--- config.mk ---
export PLATFORM = ihp-sg13g2
export DESIGN_NAME = mu0_control
export DESIGN_NICKNAME = d
export VERILOG_FILES = /design/src/rtl/mu0_control.sv
export SDC_FILE = /design/constraint.sdc
export NUM_CORES = 1
export LEC_CHECK = 0
export BUFFER_PORTS_ARGS = -buffer_cell sg13g2_buf_4
export CORE_AREA = 35 35 98 101
export CTS_BUF_LIST = sg13g2_buf_4 sg13g2_buf_8
export DETAILED_ROUTE_END_ITERATION = 10
export DIE_AREA = 0 0 133 136
export SLEW_MARGIN = 20
export SYNTH_ARGS = -nofsm -noshare
export SYNTH_HDL_FRONTEND = slang
export SYNTH_SLANG_ARGS = --single-unit
--- constraint.sdc ---
create_clock -name Clk -period 1.4 [get_ports Clk]
set_input_delay 0.14 -clock Clk [delete_from_list [all_inputs] [get_ports Clk]]
set_output_delay 0.14 -clock Clk [all_outputs]
set_load 0.05 [all_outputs]
--- src/rtl/mu0_control.sv ---
// MU0 control unit: three-state FETCH/EXECUTE/HALT sequencer.
// It decodes the opcode and the accumulator flags into datapath selects, enables and memory strobes.
module mu0_control (
    input  logic       Clk,
    input  logic       Reset,
    input  logic [3:0] F,
    input  logic       N,
    input  logic       Z,
    output logic       X_sel,
    output logic       Y_sel,
    output logic       Addr_sel,
    output logic       PC_En,
    output logic       IR_En,
    output logic       Acc_En,
    output logic [1:0] ALU_FS,
    output logic       MEM_rd,
    output logic       MEM_wr,
    output logic       Halted
);

    localparam logic [1:0] S_FETCH = 2'd0;
    localparam logic [1:0] S_EXEC  = 2'd1;
    localparam logic [1:0] S_HALT  = 2'd2;

    localparam logic [1:0] FS_PASSY = 2'b00;
    localparam logic [1:0] FS_ADD   = 2'b01;
    localparam logic [1:0] FS_INC   = 2'b10;
    localparam logic [1:0] FS_SUB   = 2'b11;

    logic [1:0] r_state;
    logic [1:0] w_next;

    always_ff @(posedge Clk or posedge Reset) begin
        if (Reset) r_state <= S_FETCH;
        else       r_state <= w_next;
    end

    always_comb begin
        X_sel    = 1'b0;
        Y_sel    = 1'b0;
        Addr_sel = 1'b0;
        PC_En    = 1'b0;
        IR_En    = 1'b0;
        Acc_En   = 1'b0;
        ALU_FS   = FS_PASSY;
        MEM_rd   = 1'b0;
        MEM_wr   = 1'b0;
        Halted   = 1'b0;
        w_next   = S_FETCH;
        case (r_state)
            S_FETCH: begin
                // IR <= mem[PC] and PC <= PC+1 share the same edge
                MEM_rd = 1'b1;
                IR_En  = 1'b1;
                X_sel  = 1'b1;
                ALU_FS = FS_INC;
                PC_En  = 1'b1;
                w_next = S_EXEC;
            end
            S_EXEC: begin
                w_next = (F == 4'h7) ? S_HALT : S_FETCH;
                case (F)
                    4'h0: begin
                        Addr_sel = 1'b1;
                        MEM_rd   = 1'b1;
                        Acc_En   = 1'b1;
                    end
                    4'h1: begin
                        Addr_sel = 1'b1;
                        MEM_wr   = 1'b1;
                    end
                    4'h2, 4'h3: begin
                        Addr_sel = 1'b1;
                        MEM_rd   = 1'b1;
                        Acc_En   = 1'b1;
                        ALU_FS   = (F == 4'h2) ? FS_ADD : FS_SUB;
                    end
                    4'h4, 4'h5, 4'h6: begin
                        // jump target is IR[11:0] passed straight through the ALU
                        Y_sel = 1'b1;
                        PC_En = (F == 4'h4) ? 1'b1 : (F == 4'h5) ? ~N : ~Z;
                    end
                    default: ;
                endcase
            end
            S_HALT: begin
                Halted = 1'b1;
                w_next = S_HALT;
            end
            default: w_next = S_FETCH;
        endcase
    end

endmodule

--- ihp-sg13g2_excerpts/config.mk ---
# Excerpt of ihp-sg13g2/config.mk
# A value set with ?= is a default, which the design's own settings replace.
export DONT_USE_CELLS += \
sg13g2_lgcp_1 \
sg13g2_sighold \
sg13g2_slgcp_1 \
sg13g2_dfrbp_2
export MIN_ROUTING_LAYER    ?= Metal2
export MAX_ROUTING_LAYER    ?= Metal5
--- ihp-sg13g2_excerpts/tech.lef ---
# Excerpt of ihp-sg13g2/lef/sg13g2_tech.lef
LAYER Metal1
  TYPE ROUTING ;
  DIRECTION HORIZONTAL ;
  PITCH 0.42 ;
  WIDTH 0.16 ;
END Metal1
LAYER Metal2
  TYPE ROUTING ;
  DIRECTION VERTICAL ;
  PITCH 0.48 ;
  WIDTH 0.20 ;
END Metal2
LAYER Metal3
  TYPE ROUTING ;
  DIRECTION HORIZONTAL ;
  PITCH 0.42 ;
  WIDTH 0.20 ;
END Metal3
LAYER Metal4
  TYPE ROUTING ;
  DIRECTION VERTICAL ;
  PITCH 0.48 ;
  WIDTH 0.20 ;
END Metal4
LAYER Metal5
  TYPE ROUTING ;
  DIRECTION HORIZONTAL ;
  PITCH 0.42 ;
  WIDTH 0.20 ;
END Metal5
# Excerpt of ihp-sg13g2/lef/sg13g2_stdcell.lef
SITE CoreSite
  CLASS CORE ;
  SIZE 0.48 BY 3.78 ;
END CoreSite
--- ihp-sg13g2_excerpts/setRC.tcl ---
# Excerpt of ihp-sg13g2/setRC.tcl
# Resistance in kohm and capacitance in pF, per um of wire. Final timing uses extracted values instead.
set_layer_rc -layer Metal2 -resistance 2.53519E-03 -capacitance 1.69121E-04
set_layer_rc -layer Metal3 -resistance 1.54329E-03 -capacitance 1.82832E-04
set_layer_rc -layer Metal4 -resistance 6.31424E-04 -capacitance 1.66454E-04
set_layer_rc -layer Metal5 -resistance 6.84051E-04 -capacitance 8.57431E-05
set_wire_rc -signal -resistance 2.07259E-03 -capacitance 1.73072E-04
set_wire_rc -clock -resistance 2.48603E-03 -capacitance 1.44812E-04
--- ihp-sg13g2_excerpts/cells.lib ---
/* An excerpt, not the whole library; the values are those that the flow read. It holds, for a
   selection of cell families, the type with the most total area after synthesis of the first run.
   Some cells of the worst setup path after synthesis of the first run are included. Delay tables
   are given for some arcs of that path, cut to the rows and columns near its slews and loads. Other
   cells, attributes and tables are omitted. */
/* ihp-sg13g2/lib/sg13g2_stdcell_typ_1p20V_25C.lib */
library (sg13g2_stdcell_typ_1p20V_25C) {
  delay_model : table_lookup;
  capacitive_load_unit (1,pf);
  leakage_power_unit : "1pW";
  time_unit : "1ns";
  voltage_unit : "1V";
  nom_temperature : 25;
  nom_voltage : 1.2;
  operating_conditions (sg13g2_stdcell_typ_1p20V_25C) {
    process : 1;
    temperature : 25;
    voltage : 1.2;
  }
  lu_table_template (TIMING_DELAY_7x7ds1) {
    variable_1 : input_net_transition;
    variable_2 : total_output_net_capacitance;
  }
  cell (sg13g2_and2_1) {
    area : 9.072;
    cell_leakage_power : 137.61;
    pin (X) {
      direction : "output";
      function : "(A*B)";
    }
    pin (A) {
      direction : "input";
      capacitance : 0.00254256;
    }
    pin (B) {
      direction : "input";
      capacitance : 0.00253612;
    }
  }
  cell (sg13g2_dfrbpq_1) {
    area : 48.9888;
    cell_leakage_power : 510.516;
    pin (Q) {
      direction : "output";
      function : "IQ";
      timing () {
        related_pin : "CLK";
        timing_sense : non_unate;
        timing_type : rising_edge;
        cell_fall (TIMING_DELAY_7x7ds1) {
          index_1 ("0.0186, 0.0966, 0.174");
          index_2 ("0.001, 0.0234");
          values ( \
            "0.154285, 0.209118", \
            "0.191894, 0.246853", \
            "0.217177, 0.272107" \
          );
        }
      }
    }
    pin (CLK) {
      direction : "input";
      capacitance : 0.00276968;
    }
    pin (D) {
      direction : "input";
      capacitance : 0.00141962;
    }
    pin (RESET_B) {
      direction : "input";
      capacitance : 0.00508666;
    }
    ff (IQ,IQN) {
      clear : "RESET_B'";
      clocked_on : "CLK";
      next_state : "D";
    }
  }
  cell (sg13g2_nand2b_1) {
    area : 9.072;
    cell_leakage_power : 128.618;
    pin (Y) {
      direction : "output";
      function : "!(!A_N*B)";
      timing () {
        related_pin : "A_N";
        timing_sense : positive_unate;
        timing_type : combinational;
        cell_fall (TIMING_DELAY_7x7ds1) {
          index_1 ("0.0186, 0.0966, 0.174");
          index_2 ("0.001, 0.0234");
          values ( \
            "0.0626503, 0.158686", \
            "0.0948581, 0.191487", \
            "0.11484, 0.211766" \
          );
        }
      }
    }
    pin (A_N) {
      direction : "input";
      capacitance : 0.00224218;
    }
    pin (B) {
      direction : "input";
      capacitance : 0.00302537;
    }
  }
  cell (sg13g2_nor2b_1) {
    area : 9.072;
    cell_leakage_power : 130.258;
    pin (Y) {
      direction : "output";
      function : "!(A+!B_N)";
    }
    pin (A) {
      direction : "input";
      capacitance : 0.00292348;
    }
    pin (B_N) {
      direction : "input";
      capacitance : 0.00226593;
    }
  }
  cell (sg13g2_o21ai_1) {
    area : 9.072;
    cell_leakage_power : 126.64;
    pin (Y) {
      direction : "output";
      function : "!((A1+A2)*B1)";
      timing () {
        related_pin : "A1";
        timing_sense : negative_unate;
        timing_type : combinational;
        cell_rise (TIMING_DELAY_7x7ds1) {
          index_1 ("0.0186, 0.0966, 0.174");
          index_2 ("0.039, 0.0648, 0.108");
          values ( \
            "0.330984, 0.508018, 0.804765", \
            "0.363672, 0.540956, 0.837477", \
            "0.391799, 0.569293, 0.86581" \
          );
        }
      }
    }
    pin (A1) {
      direction : "input";
      capacitance : 0.00337155;
    }
    pin (A2) {
      direction : "input";
      capacitance : 0.0033406;
    }
    pin (B1) {
      direction : "input";
      capacitance : 0.00320963;
    }
  }
  cell (sg13g2_or3_2) {
    area : 14.5152;
    pin (X) {
      direction : "output";
      function : "(A+B+C)";
      timing () {
        related_pin : "C";
        timing_sense : positive_unate;
        timing_type : combinational;
        cell_fall (TIMING_DELAY_7x7ds1) {
          index_1 ("0.0186, 0.0966, 0.174");
          index_2 ("0.001, 0.0468");
          values ( \
            "0.14715, 0.238257", \
            "0.176926, 0.267841", \
            "0.204113, 0.29589" \
          );
        }
      }
    }
    pin (A) {
      direction : "input";
      capacitance : 0.00258569;
    }
    pin (B) {
      direction : "input";
      capacitance : 0.00252154;
    }
    pin (C) {
      direction : "input";
      capacitance : 0.00239671;
    }
  }
}
==> Use of the excerpt's cells after synthesis of the first run <==
{ "synth_cell_usage": {"columns": ["cell", "n", "area_um2"], "rows": [
  ["dfrbpq_1", 2, 98.0],
  ["o21ai_1", 4, 36.3],
  ["nand2b_1", 3, 27.2],
  ["nor2b_1", 3, 27.2],
  ["and2_1", 2, 18.1],
  ["or3_2", 1, 14.5],
  ["other types (8)", 11, 85.3],
  ["total", 26, 306.6]
]} }

==> Slew, load and delay along the worst setup path after synthesis of the first run <==
OpenSTA, ideal clock, no wires.
{ "synth_launch": {"path_type": "register -> output", "launch_clk_at_ns": 0.0000} }
{ "synth_arcs": {"columns": ["cell", "arc", "edge_in_out", "input_slew_ns", "output_load_pF", "arc_delay_ns"], "rows": [
  ["dfrbpq_1", "CLK->Q", "rise->fall", 0.0000, 0.0102, 0.1677],
  ["nand2b_1", "A_N->Y", "fall->fall", 0.0408, 0.0045, 0.0869],
  ["or3_2", "C->X", "fall->fall", 0.0443, 0.0206, 0.1960],
  ["o21ai_1", "A1->Y", "fall->rise", 0.0686, 0.0500, 0.4275]
]} }
{ "synth_path_end": {"arrival_time_ns": 0.8781, "t_required_ns": 1.2600, "slack_ns": 0.3819} }

==> results of run 1 <==
[cells by family (layout without fill, tap and decap cells)]
| kind of cell | Yosys count | after routing | synth area share (%) |
|---|---|---|---|
| simple gates | 14 | 14 | 42.01 |
| buf+inv | 5 | 25 | 11.24 |
| compound gates | 5 | 5 | 14.79 |
| flops | 2 | 2 | 31.95 |
[placed cells by master, fill, tap and decap left out, drive strengths merged]
master / count
or2: 1
nor2: 1
dfrbpq: 2
nor2b: 3
buf: 21
or3: 1
nand2b: 3
o21ai: 4
nand2: 2
and2: 2
nand3: 1
inv: 4
a21oi: 1
[synthesized netlist by cell type]
cell type	number	area [µm²]
sg13g2_nand2_1	2	14.52
sg13g2_nand3_1	1	9.072
sg13g2_nor2_1	1	7.258
sg13g2_buf_1	1	7.258
sg13g2_inv_4	1	10.89
sg13g2_or2_2	1	10.89
sg13g2_or3_2	1	14.52
sg13g2_nor2b_1	3	27.22
sg13g2_and2_1	2	18.14
sg13g2_inv_1	3	16.33
sg13g2_dfrbpq_1	2	97.98
sg13g2_nand2b_1	3	27.22
sg13g2_a21oi_1	1	9.072
sg13g2_o21ai_1	4	36.29
[path summary, 6_finish.rpt]
path	slack, ns	endpoint	start
max in group asynchronous	1.18	r_state[0]	Reset
setup / recovery	0.34	ALU_FS[1]	r_state[1]
hold reg to reg	0.34	r_state[1]	r_state[1]
min in group Clk	0.21	r_state[1]	F[1]
setup reg to reg	0.79	r_state[1]	r_state[1]
hold / removal	0.20	r_state[1]	Reset
[critical path, delay by kind of cell, from the launching register on]
kind / cells / cell delay, ns
flip-flops: 1 / 0.19
buffers and inverters: 1 / 0.16
AND/OR/NAND/NOR: 2 / 0.31
AO/OA/AOI/OAI: 1 / 0.12
[where the power goes]
part,switching [µW],total (µW),internal (µW)
logic,5.95,17.8,11.8
clock network,23.0,101,77.5
registers,0,73.3,73.3
[cell type report]
| cell class | instances | area, µm² | area share [%] |
|---|---|---|---|
| Multi-Input combinational cell | 19 | 174.2 | 28.83 |
| Inverter | 4 | 27.22 | 4.505 |
| Sequential cell | 2 | 97.98 | 16.22 |
| Clock buffer | 3 | 43.55 | 7.207 |
| Timing Repair Buffer | 18 | 261.3 | 43.24 |
[layer usage]
layer | global-route usage, % | routed length [µm]
Metal3 | 0.5277 | 180
Metal2 | 4.462 | 1247
Metal5 | 0 | 0
Metal4 | 0 | 4
[metrics by stage]
step | power, µW | util [%] | std cells | instance area, µm² | hold WS, ns
3_3_place_gp | 91.39 | 14.74 | 43 | 560.7 | 0.3232
6_report | 191.7 | 15.89 | 46 | 604.2 | 0.2046
4_1_cts | 192.8 | 15.89 | 46 | 604.2 | 0.2047
3_5_place_dp | 91.63 | 14.74 | 43 | 560.7 | 0.3376
5_1_grt | 197.1 | 15.89 | 46 | 604.2 | 0.2110
2_1_floorplan | 78.81 | - | 26 | 306.6 | 0.2761
==> results.toml, run 1 <==
[setup_path]
cp.arrival_ns = 0.92
critical_path_peak_fanout = 4
crit_path_start_kind = "flop"
cpMaxStageDelayCell = "sg13g2_or3_2"
criticalPathCategory = "flop to output pin"
crit_chain = "nand2b_1 > or3_2 > o21ai_1 > buf_4"
rr_worst_depth = 3
crit_path_end_kind = "output pin"
critPathRequiredTime_ns = 1.26
timing.critical_path.slowest_cell_delay_ns = 0.21

[pwr]
p_per_area_nw_per_um2 = 317.2
static-leakage-power_uw = 0.2037
ir_worst_vdd_uv = 1476

[clocking]
ctsRootBufferMaster = "sg13g2_buf_4"
cts-resized-gates = 0
tritoncts.num_buffers = 3
clkTransAtPathRegs_ns = 0.02
clock_latency_ns = 0.15
cts.sinks = 2
clock_tree.htree_level_count = 1
cts_max_path_buffers = 2
postCtsSetupRepairBufs = 0
cts_tree = "built"
post_cts_hold_buffer_count = 0

[sta]
report.final.hold_viol_count = 0
drv_fanout = 0
finalSetupViolCount = 0
slew-limit-headroom_pct = 95.79
tns_ns = 0
tightestPinTransition_ns = 0.1056
final.period_utilization_pct = 75.67
rsz0062_at_grt = "no"
timing.final.max_slew_violations = 0
finalCriticalPeriod_ns = 1.059
maxClockFrequency_mhz = 944.0
final_critical_path_setup_slack_ns = 0.3406
skew_ns = 0.0004250

[routing]
route.detailed.vias_per_inst = 4.457
route.vias.total = 205
drc = 0
drtAntennaViolNets = 0
initialDrtViolationCount = 5
drt-total-wl_um = 1433
routedWlPerCell_um = 31.15
drtPass1Iterations = 2

[die]
design.die.area_um2 = 18090
io_pins = 19
start_util_pct = 8.063
dieWidth_um = 133
core_area_um2 = 3803
row_count = 16
die_y_um = 136
n_tap_cell = 0

[layout]
design.final.nets = 56
drive_above_1_share_pct = 52.17
area_growth_synth_to_finish_pct = 97.04
reg_top3 = "r_state x2"
n_antenna_cell = 0
num-fill-cells = 289
largest_register = "r_state"
largest_register_ff_count = 2

[global_routing]
grt_antenna_before_repair = 0
grt_pass1_wl_um = 1936
grt_resource_usage_total_pct = 1.124
grt_start_max_net_pins = 5
grt_remaining_overflow = 0
number_of_global_route_vias_before_repair = 210

[yosys]
postSynthNetCount = 34
syn_avg_cell_area_um2 = 11.79
post_synth_num_cell_types = 14
synth-seq-area-share_pct = 31.95
ys.warnings.count = 1
post_synth_inst_count = 26
ys_seq_elements = 2
post_synth_instance_area_um2 = 306.6

[placed_design]
count_of_port_buffers_added_during_placement = 18
place_hpwl_um = 1347
gp_routability_congestion = 0.4609
preCtsSetupSlack_ns = 0.5025

[job]
max-cap-violations = 0

[hold_path]
min-delay-path-class = "input port to async pin"

[run_status]
outcome = "complete, no violations"
No activity file was read; power rests on OpenSTA's default activity.
==> run 2, diff against run 1 <==
- ABC_AREA: default -> 1
- clock period: 1.4 -> 0.9 ns (I/O delays scaled with it)
==> run 2 against run 1 <==
  * The run now ends with negative setup slack unresolved
  * First-iteration DRC count rose by 120%
  * Hold slack got worse by 0.048 ns
  * Die area did not move
  * Register-to-register slack got worse by 0.83 ns
  * Routed wire length rose by 19%
  * Sequential power rose by 56%
  * Global-route usage rose by 0.28 points
  * Sequential cell count did not move
  * Synthesized area rose by 15%
==> results.toml, run 2 <==
[run_status]
outcome = "finished, violations left"
violations = "negative setup slack"

[placed_design]
count_of_port_buffers_added_during_placement = 18
place.detailed.instances = 56
place_hpwl_um = 1352
gp_routability_congestion = 0.5295

[yosys]
post_synth_instance_area_um2 = 353.8
ys_seq_elements = 2
synthDominantAreaCellType = "sg13g2_dfrbpq_1"
post_synth_num_cell_types = 11
ys_dominant_reg_cell = "sg13g2_dfrbpq_1"
synth-seq-area-share_pct = 27.69
synth_top_cell_area_share_pct = 27.69
ys.warnings.count = 1
synth_commonest_cells = "sg13g2_inv_1, sg13g2_nand2_1, sg13g2_nor2_1, sg13g2_o21ai_1"
syn_avg_cell_area_um2 = 9.828
synthTopCellsByArea = "sg13g2_dfrbpq_1, sg13g2_nand2_1, sg13g2_inv_1"
postSynthNetCount = 44
post_synth_inst_count = 36

[setup_path]
critPathRequiredTime_ns = 0.81
r2r_slack_ns = -0.04
criticalPathCategory = "flop to output pin"
critical_path_peak_fanout = 4
cp.arrival_ns = 0.88
crit_path_start_kind = "flop"
cpMaxStageDelayCell = "sg13g2_dfrbpq_2"
path_buf_inv = 3
crit_path_end_kind = "output pin"
timing.critical_path.slowest_cell_delay_ns = 0.20
crit_top_cell = "sg13g2_buf_4"
critical-path-top-delay-family = "buffers and inverters"
crit_chain = "inv_4 > nor2_2 > nand3_1 > buf_4 > o21ai_1 > buf_4"

[routing]
route.vias.total = 294
drtPass1Iterations = 2
route.detailed.vias_per_inst = 4.141
detail_route.wirelength.metal2_um = 660
wl_metal3_um = 1040
drtAntennaViolNets = 0
metal4RoutedLength_um = 0
drc = 0
drt-total-wl_um = 1701
routedWlPerCell_um = 23.96
initialDrtViolationCount = 11
top_signal_layer_used = "Metal3"

[die]
start_util_pct = 9.303
design.die.area_um2 = 18090
io_pins = 19
n_tap_cell = 0
row_count = 16
core_area_um2 = 3803
die_y_um = 136
dieWidth_um = 133

[layout]
finalNonFillerCells = 71
postLayoutCoreUtil_pct = 22.47
n_antenna_cell = 0
drive_above_1_share_pct = 52.11
largest_register = "r_state"
layout_common_cells = "sg13g2_buf_4, sg13g2_buf_1, sg13g2_inv_1, sg13g2_nand2_1, sg13g2_buf_8"
design.final.nets = 80
area_growth_synth_to_finish_pct = 141.5
layout.cells.most_common = "sg13g2_buf_4"
largest_register_ff_count = 2
reg_top3 = "r_state x2"
num-fill-cells = 292

[job]
max-cap-violations = 0

[sta]
tightestPinTransition_ns = 0.1104
drv_fanout = 0
rsz0062_at_grt = "yes"
final.period_utilization_pct = 107.4
finalSetupViolCount = 8
final_critical_path_setup_slack_ns = -0.06637
finalCriticalPeriod_ns = 0.9664
tns_ns = -0.3395
skew_ns = 0.002013
timing.final.max_slew_violations = 0
maxClockFrequency_mhz = 1035
report.final.hold_viol_count = 0
slew-limit-headroom_pct = 95.60

[pwr]
ir_worst_vdd_uv = 3625
p_per_area_nw_per_um2 = 367.5
static-leakage-power_uw = 0.1900

[global_routing]
number_of_global_route_vias_before_repair = 327
grt_remaining_overflow = 0
grt_antenna_before_repair = 0
grt_resource_usage_total_pct = 1.406
grt_start_max_net_pins = 5
grt_pass1_wl_um = 2484

[clocking]
cts.sinks = 2
clock_tree.htree_level_count = 1
ctsRootBufferMaster = "sg13g2_buf_4"
cts_tree = "built"
post_cts_hold_buffer_count = 0
tritoncts.num_buffers = 3
clock_latency_ns = 0.15
clkTransAtPathRegs_ns = 0.03
cts_max_path_buffers = 2

[hold_path]
min-delay-path-class = "input port to async pin"
run 2: cell count changes in the layout (fill, tap and decap cells not counted), moves of 2 or more:
| cell | change |
|---|---|
| sg13g2_nand2_2 | +2 |
| sg13g2_buf_1 | +10 |
| sg13g2_nand2b_1 | -2 |
| sg13g2_nand2_1 | +5 |
| sg13g2_and2_1 | -2 |
| sg13g2_buf_8 | +6 |
| sg13g2_buf_4 | -5 |
| sg13g2_buf_2 | +3 |
| sg13g2_nor2b_1 | -3 |
| sg13g2_nor2_2 | +5 |
| sg13g2_inv_1 | +6 |
run 2: cell families (layout without fill, tap and decap cells):
group	Yosys count	in the layout	synth area share, %
AND/OR/NAND/NOR	18	18	40.00
flip-flops	2	2	27.69
AO/OA/AOI/OAI	4	4	10.26
buffers and inverters	12	47	22.05
run 2: report_power, final:
part / switching (µW) / internal, µW
Sequential: 0 / 114
Combinational: 14.5 / 20.6
Clock: 40.6 / 124
run 2: final timing paths:
kind                            start          to  cells after the start
setup / recovery           r_state[0]   ALU_FS[1]                      6
max in group asynchronous       Reset  r_state[0]                      2
min in group Clk                 F[1]  r_state[1]                      3
setup reg to reg           r_state[0]  r_state[1]                     10
hold reg to reg            r_state[0]  r_state[0]                      2
hold / removal                  Reset  r_state[1]                      2
run 2: routing by layer:
metal	up-vias	GRT usage, %
Metal5	-	0
Metal4	0	0
Metal3	0	3.088
Metal2	120	2.434
Metal1	174	-
run 2: metrics by stage:
step / total power (µW) / hold slack [ns] / setup WS [ns] / area [µm²]
after floorplan: 128.4 / 0.2282 / -0.08120 / 362.9
after global placement: 148.7 / 0.2905 / 0.08502 / 638.7
after detailed placement: 148.9 / 0.2951 / 0.06314 / 638.7
after CTS: 317.3 / 0.1540 / -0.09901 / 794.7
after global routing: 334.4 / 0.1629 / -0.1455 / 854.6
final: 314.0 / 0.1563 / -0.06637 / 854.6
run 2: final cells by class:
class	count	area (µm²)	area share [%]
repair buffers	32	430.0	50.32
multi-input cells	22	203.2	23.78
flip-flops and latches	2	99.79	11.68
inverters	11	72.58	8.493
clock buffers	3	43.55	5.096
clock inverters	1	5.443	0.6369
run 2: what timing repair did:
item	CTS	global route
endpoints found under the hold margin	0	0
setup endpoints to repair	7	9
gates resized for setup	8	7
pin swaps	3	2
setup buffers	8	3
==> run 3, diff against run 2 <==
- ABC_AREA: 1 -> default
==> run 3 against run 2 <==
  * Routed wire length decreased by 17%
  * Utilization down 4.5 points
  * Clock power is 5% lower
  * Final area fell by 20%
  * Non-clock buffer count fell by 12
  * Die area did not move
  * Combinational power is 21% lower
  * Count of clock-buffer cells in the layout stayed put
  * Register-to-register slack gained 0.33 ns
  * The run still ends with negative setup slack unresolved
  * Final cell count shrank 32%
==> results.toml, run 3 (synthesized netlist as in run 1, its figures left out) <==
[setup_path]
cp.arrival_ns = 0.88
worstReg2RegStart = "r_state[1]"
crit_path_start_kind = "flop"
crit_path_end_kind = "output pin"
rr_endpoint = "r_state[1]"
critPathRequiredTime_ns = 0.81
critical_path_peak_fanout = 4
criticalPathCategory = "flop to output pin"
rr_worst_depth = 3
r2r_slack_ns = 0.29

[routing]
drc = 0
route.detailed.vias_per_inst = 4.313
route.vias.total = 207
drt-total-wl_um = 1409
drtAntennaViolNets = 0
drtPass1Iterations = 2
routedWlPerCell_um = 29.35
initialDrtViolationCount = 3

[clocking]
cts_max_path_buffers = 2
ctsRootBufferMaster = "sg13g2_buf_4"
clock_latency_ns = 0.15
clock_tree.htree_level_count = 1
tritoncts.num_buffers = 3
cts_tree = "built"
clkTransAtPathRegs_ns = 0.02
cts.sinks = 2
post_cts_hold_buffer_count = 0

[pwr]
static-leakage-power_uw = 0.2004
p_int_uw = 253.4
p_switching_uw = 44.38
p_per_area_nw_per_um2 = 436.8
p_comb_share_pct = 9.3
total_power_uw = 298.0
power.share.clock_pct = 52.2
switching_share_pct = 14.89
ir_worst_vdd_uv = 2837
seqPwrFrac_pct = 38.5

[run_status]
violations = "negative setup slack"
outcome = "finished, violations left"

[sta]
finalCriticalPeriod_ns = 0.9651
final_critical_path_setup_slack_ns = -0.06507
worst_hold_slack_ns = 0.1555
finalSetupViolCount = 5
drv_fanout = 0
skew_ns = 0.0006008
rsz0062_at_grt = "yes"
report.final.hold_viol_count = 0
timing.final.max_slew_violations = 0
slew-limit-headroom_pct = 94.43
tns_ns = -0.2698
tightestPinTransition_ns = 0.1397
maxClockFrequency_mhz = 1036
final.period_utilization_pct = 107.2

[layout]
drive_above_1_share_pct = 58.33
largest_register_ff_count = 2
layout_common_cells = "sg13g2_buf_4, sg13g2_buf_8, sg13g2_o21ai_1, sg13g2_nand2b_1, sg13g2_nor2b_1"
design.final.nets = 58
postLayoutCoreUtil_pct = 17.94
area_growth_synth_to_finish_pct = 122.5
largest_register = "r_state"
finalNonFillerCells = 48
layout.cells.most_common = "sg13g2_buf_4"
n_antenna_cell = 0
num-fill-cells = 295
reg_top3 = "r_state x2"

[die]
core_area_um2 = 3803
design.die.area_um2 = 18090
start_util_pct = 8.063
row_count = 16
n_tap_cell = 0
dieWidth_um = 133
die_y_um = 136
io_pins = 19

[placed_design]
place.detailed.instances = 43
gp_routability_congestion = 0.4903
place_hpwl_um = 1272
count_of_port_buffers_added_during_placement = 18

[global_routing]
number_of_global_route_vias_before_repair = 264
grt_pass1_wl_um = 1958
grt_antenna_before_repair = 0
grt.busiest_layer = "Metal3"
grt_resource_usage_total_pct = 1.157
grt_start_max_net_pins = 5
grt_metal4_usage_pct = 0
groute.layer.metal3.usage_pct = 2.443
gr-usage-metal2_pct = 2.130
grt_remaining_overflow = 0

[hold_path]
min-delay-path-class = "input port to async pin"

[job]
max-cap-violations = 0
run 3: changes by cell type in the layout (fill, tap and decap cells not counted), sizes merged:
cell,previous run,this run
nand3,2,1
and2,0,2
nor2,5,1
a21oi,0,1
nand2b,1,3
inv,12,4
or3,0,1
or2,0,1
nor2b,1,3
nand2,9,2
buf,35,23
run 3: critical path: stages, from the launching register on:
cell and delay (ns):
sg13g2_dfrbpq_2 0.18, sg13g2_nand2b_1 0.09, sg13g2_or3_2 0.20, sg13g2_o21ai_1 0.10
sg13g2_buf_4 0.15
run 3: area by class of cell:
type | instances | area, µm² | share of cell area (%)
repair buffers | 20 | 330.2 | 48.40
multi-input cells | 19 | 177.8 | 26.06
flip-flops and latches | 2 | 101.6 | 14.89
clock buffers | 3 | 43.55 | 6.383
inverters | 4 | 29.03 | 4.255
run 3: repair_timing:
action                     CTS  global route
resized for setup            6             4
pin swaps                    2             2
setup buffers                2             0
setup endpoints to repair    5             8
run 3: worst max-delay path by stage:
stage	from	to	slack (ns)	depth (start not counted)
after global placement	r_state[1]	MEM_rd	0.07	4
after detailed placement	r_state[1]	MEM_rd	0.07	4
after CTS	r_state[1]	ALU_FS[1]	-0.08	4
after floorplan	r_state[1]	ALU_FS[1]	-0.06	3
after global routing	r_state[1]	ALU_FS[1]	-0.13	4
final	r_state[1]	MEM_rd	-0.07	4
run 3: power by group through the flow:
stage	clock, µW	sequential, µW	combinational (µW)
finish	156	115	27.9
global route	168	115	30.4
CTS	160	115	28.2
detailed placement	0	115	27.8
global placement	0	115	27.4
floorplan	0	115	7.81
run 3: routing by layer:
layer / vias up / wire, µm
Metal1: 127 / -
Metal2: 80 / 625
Metal3: 0 / 784
Metal4: 0 / 0
Metal5: - / 0
run 3: through the flow:
stage          area [µm²]  setup slack [ns]
2_1_floorplan       306.6          -0.06240
6_report            682.2          -0.06507
3_5_place_dp        560.7           0.06889
4_1_cts             653.2          -0.08086
3_3_place_gp        560.7           0.07415
5_1_grt             682.2           -0.1302
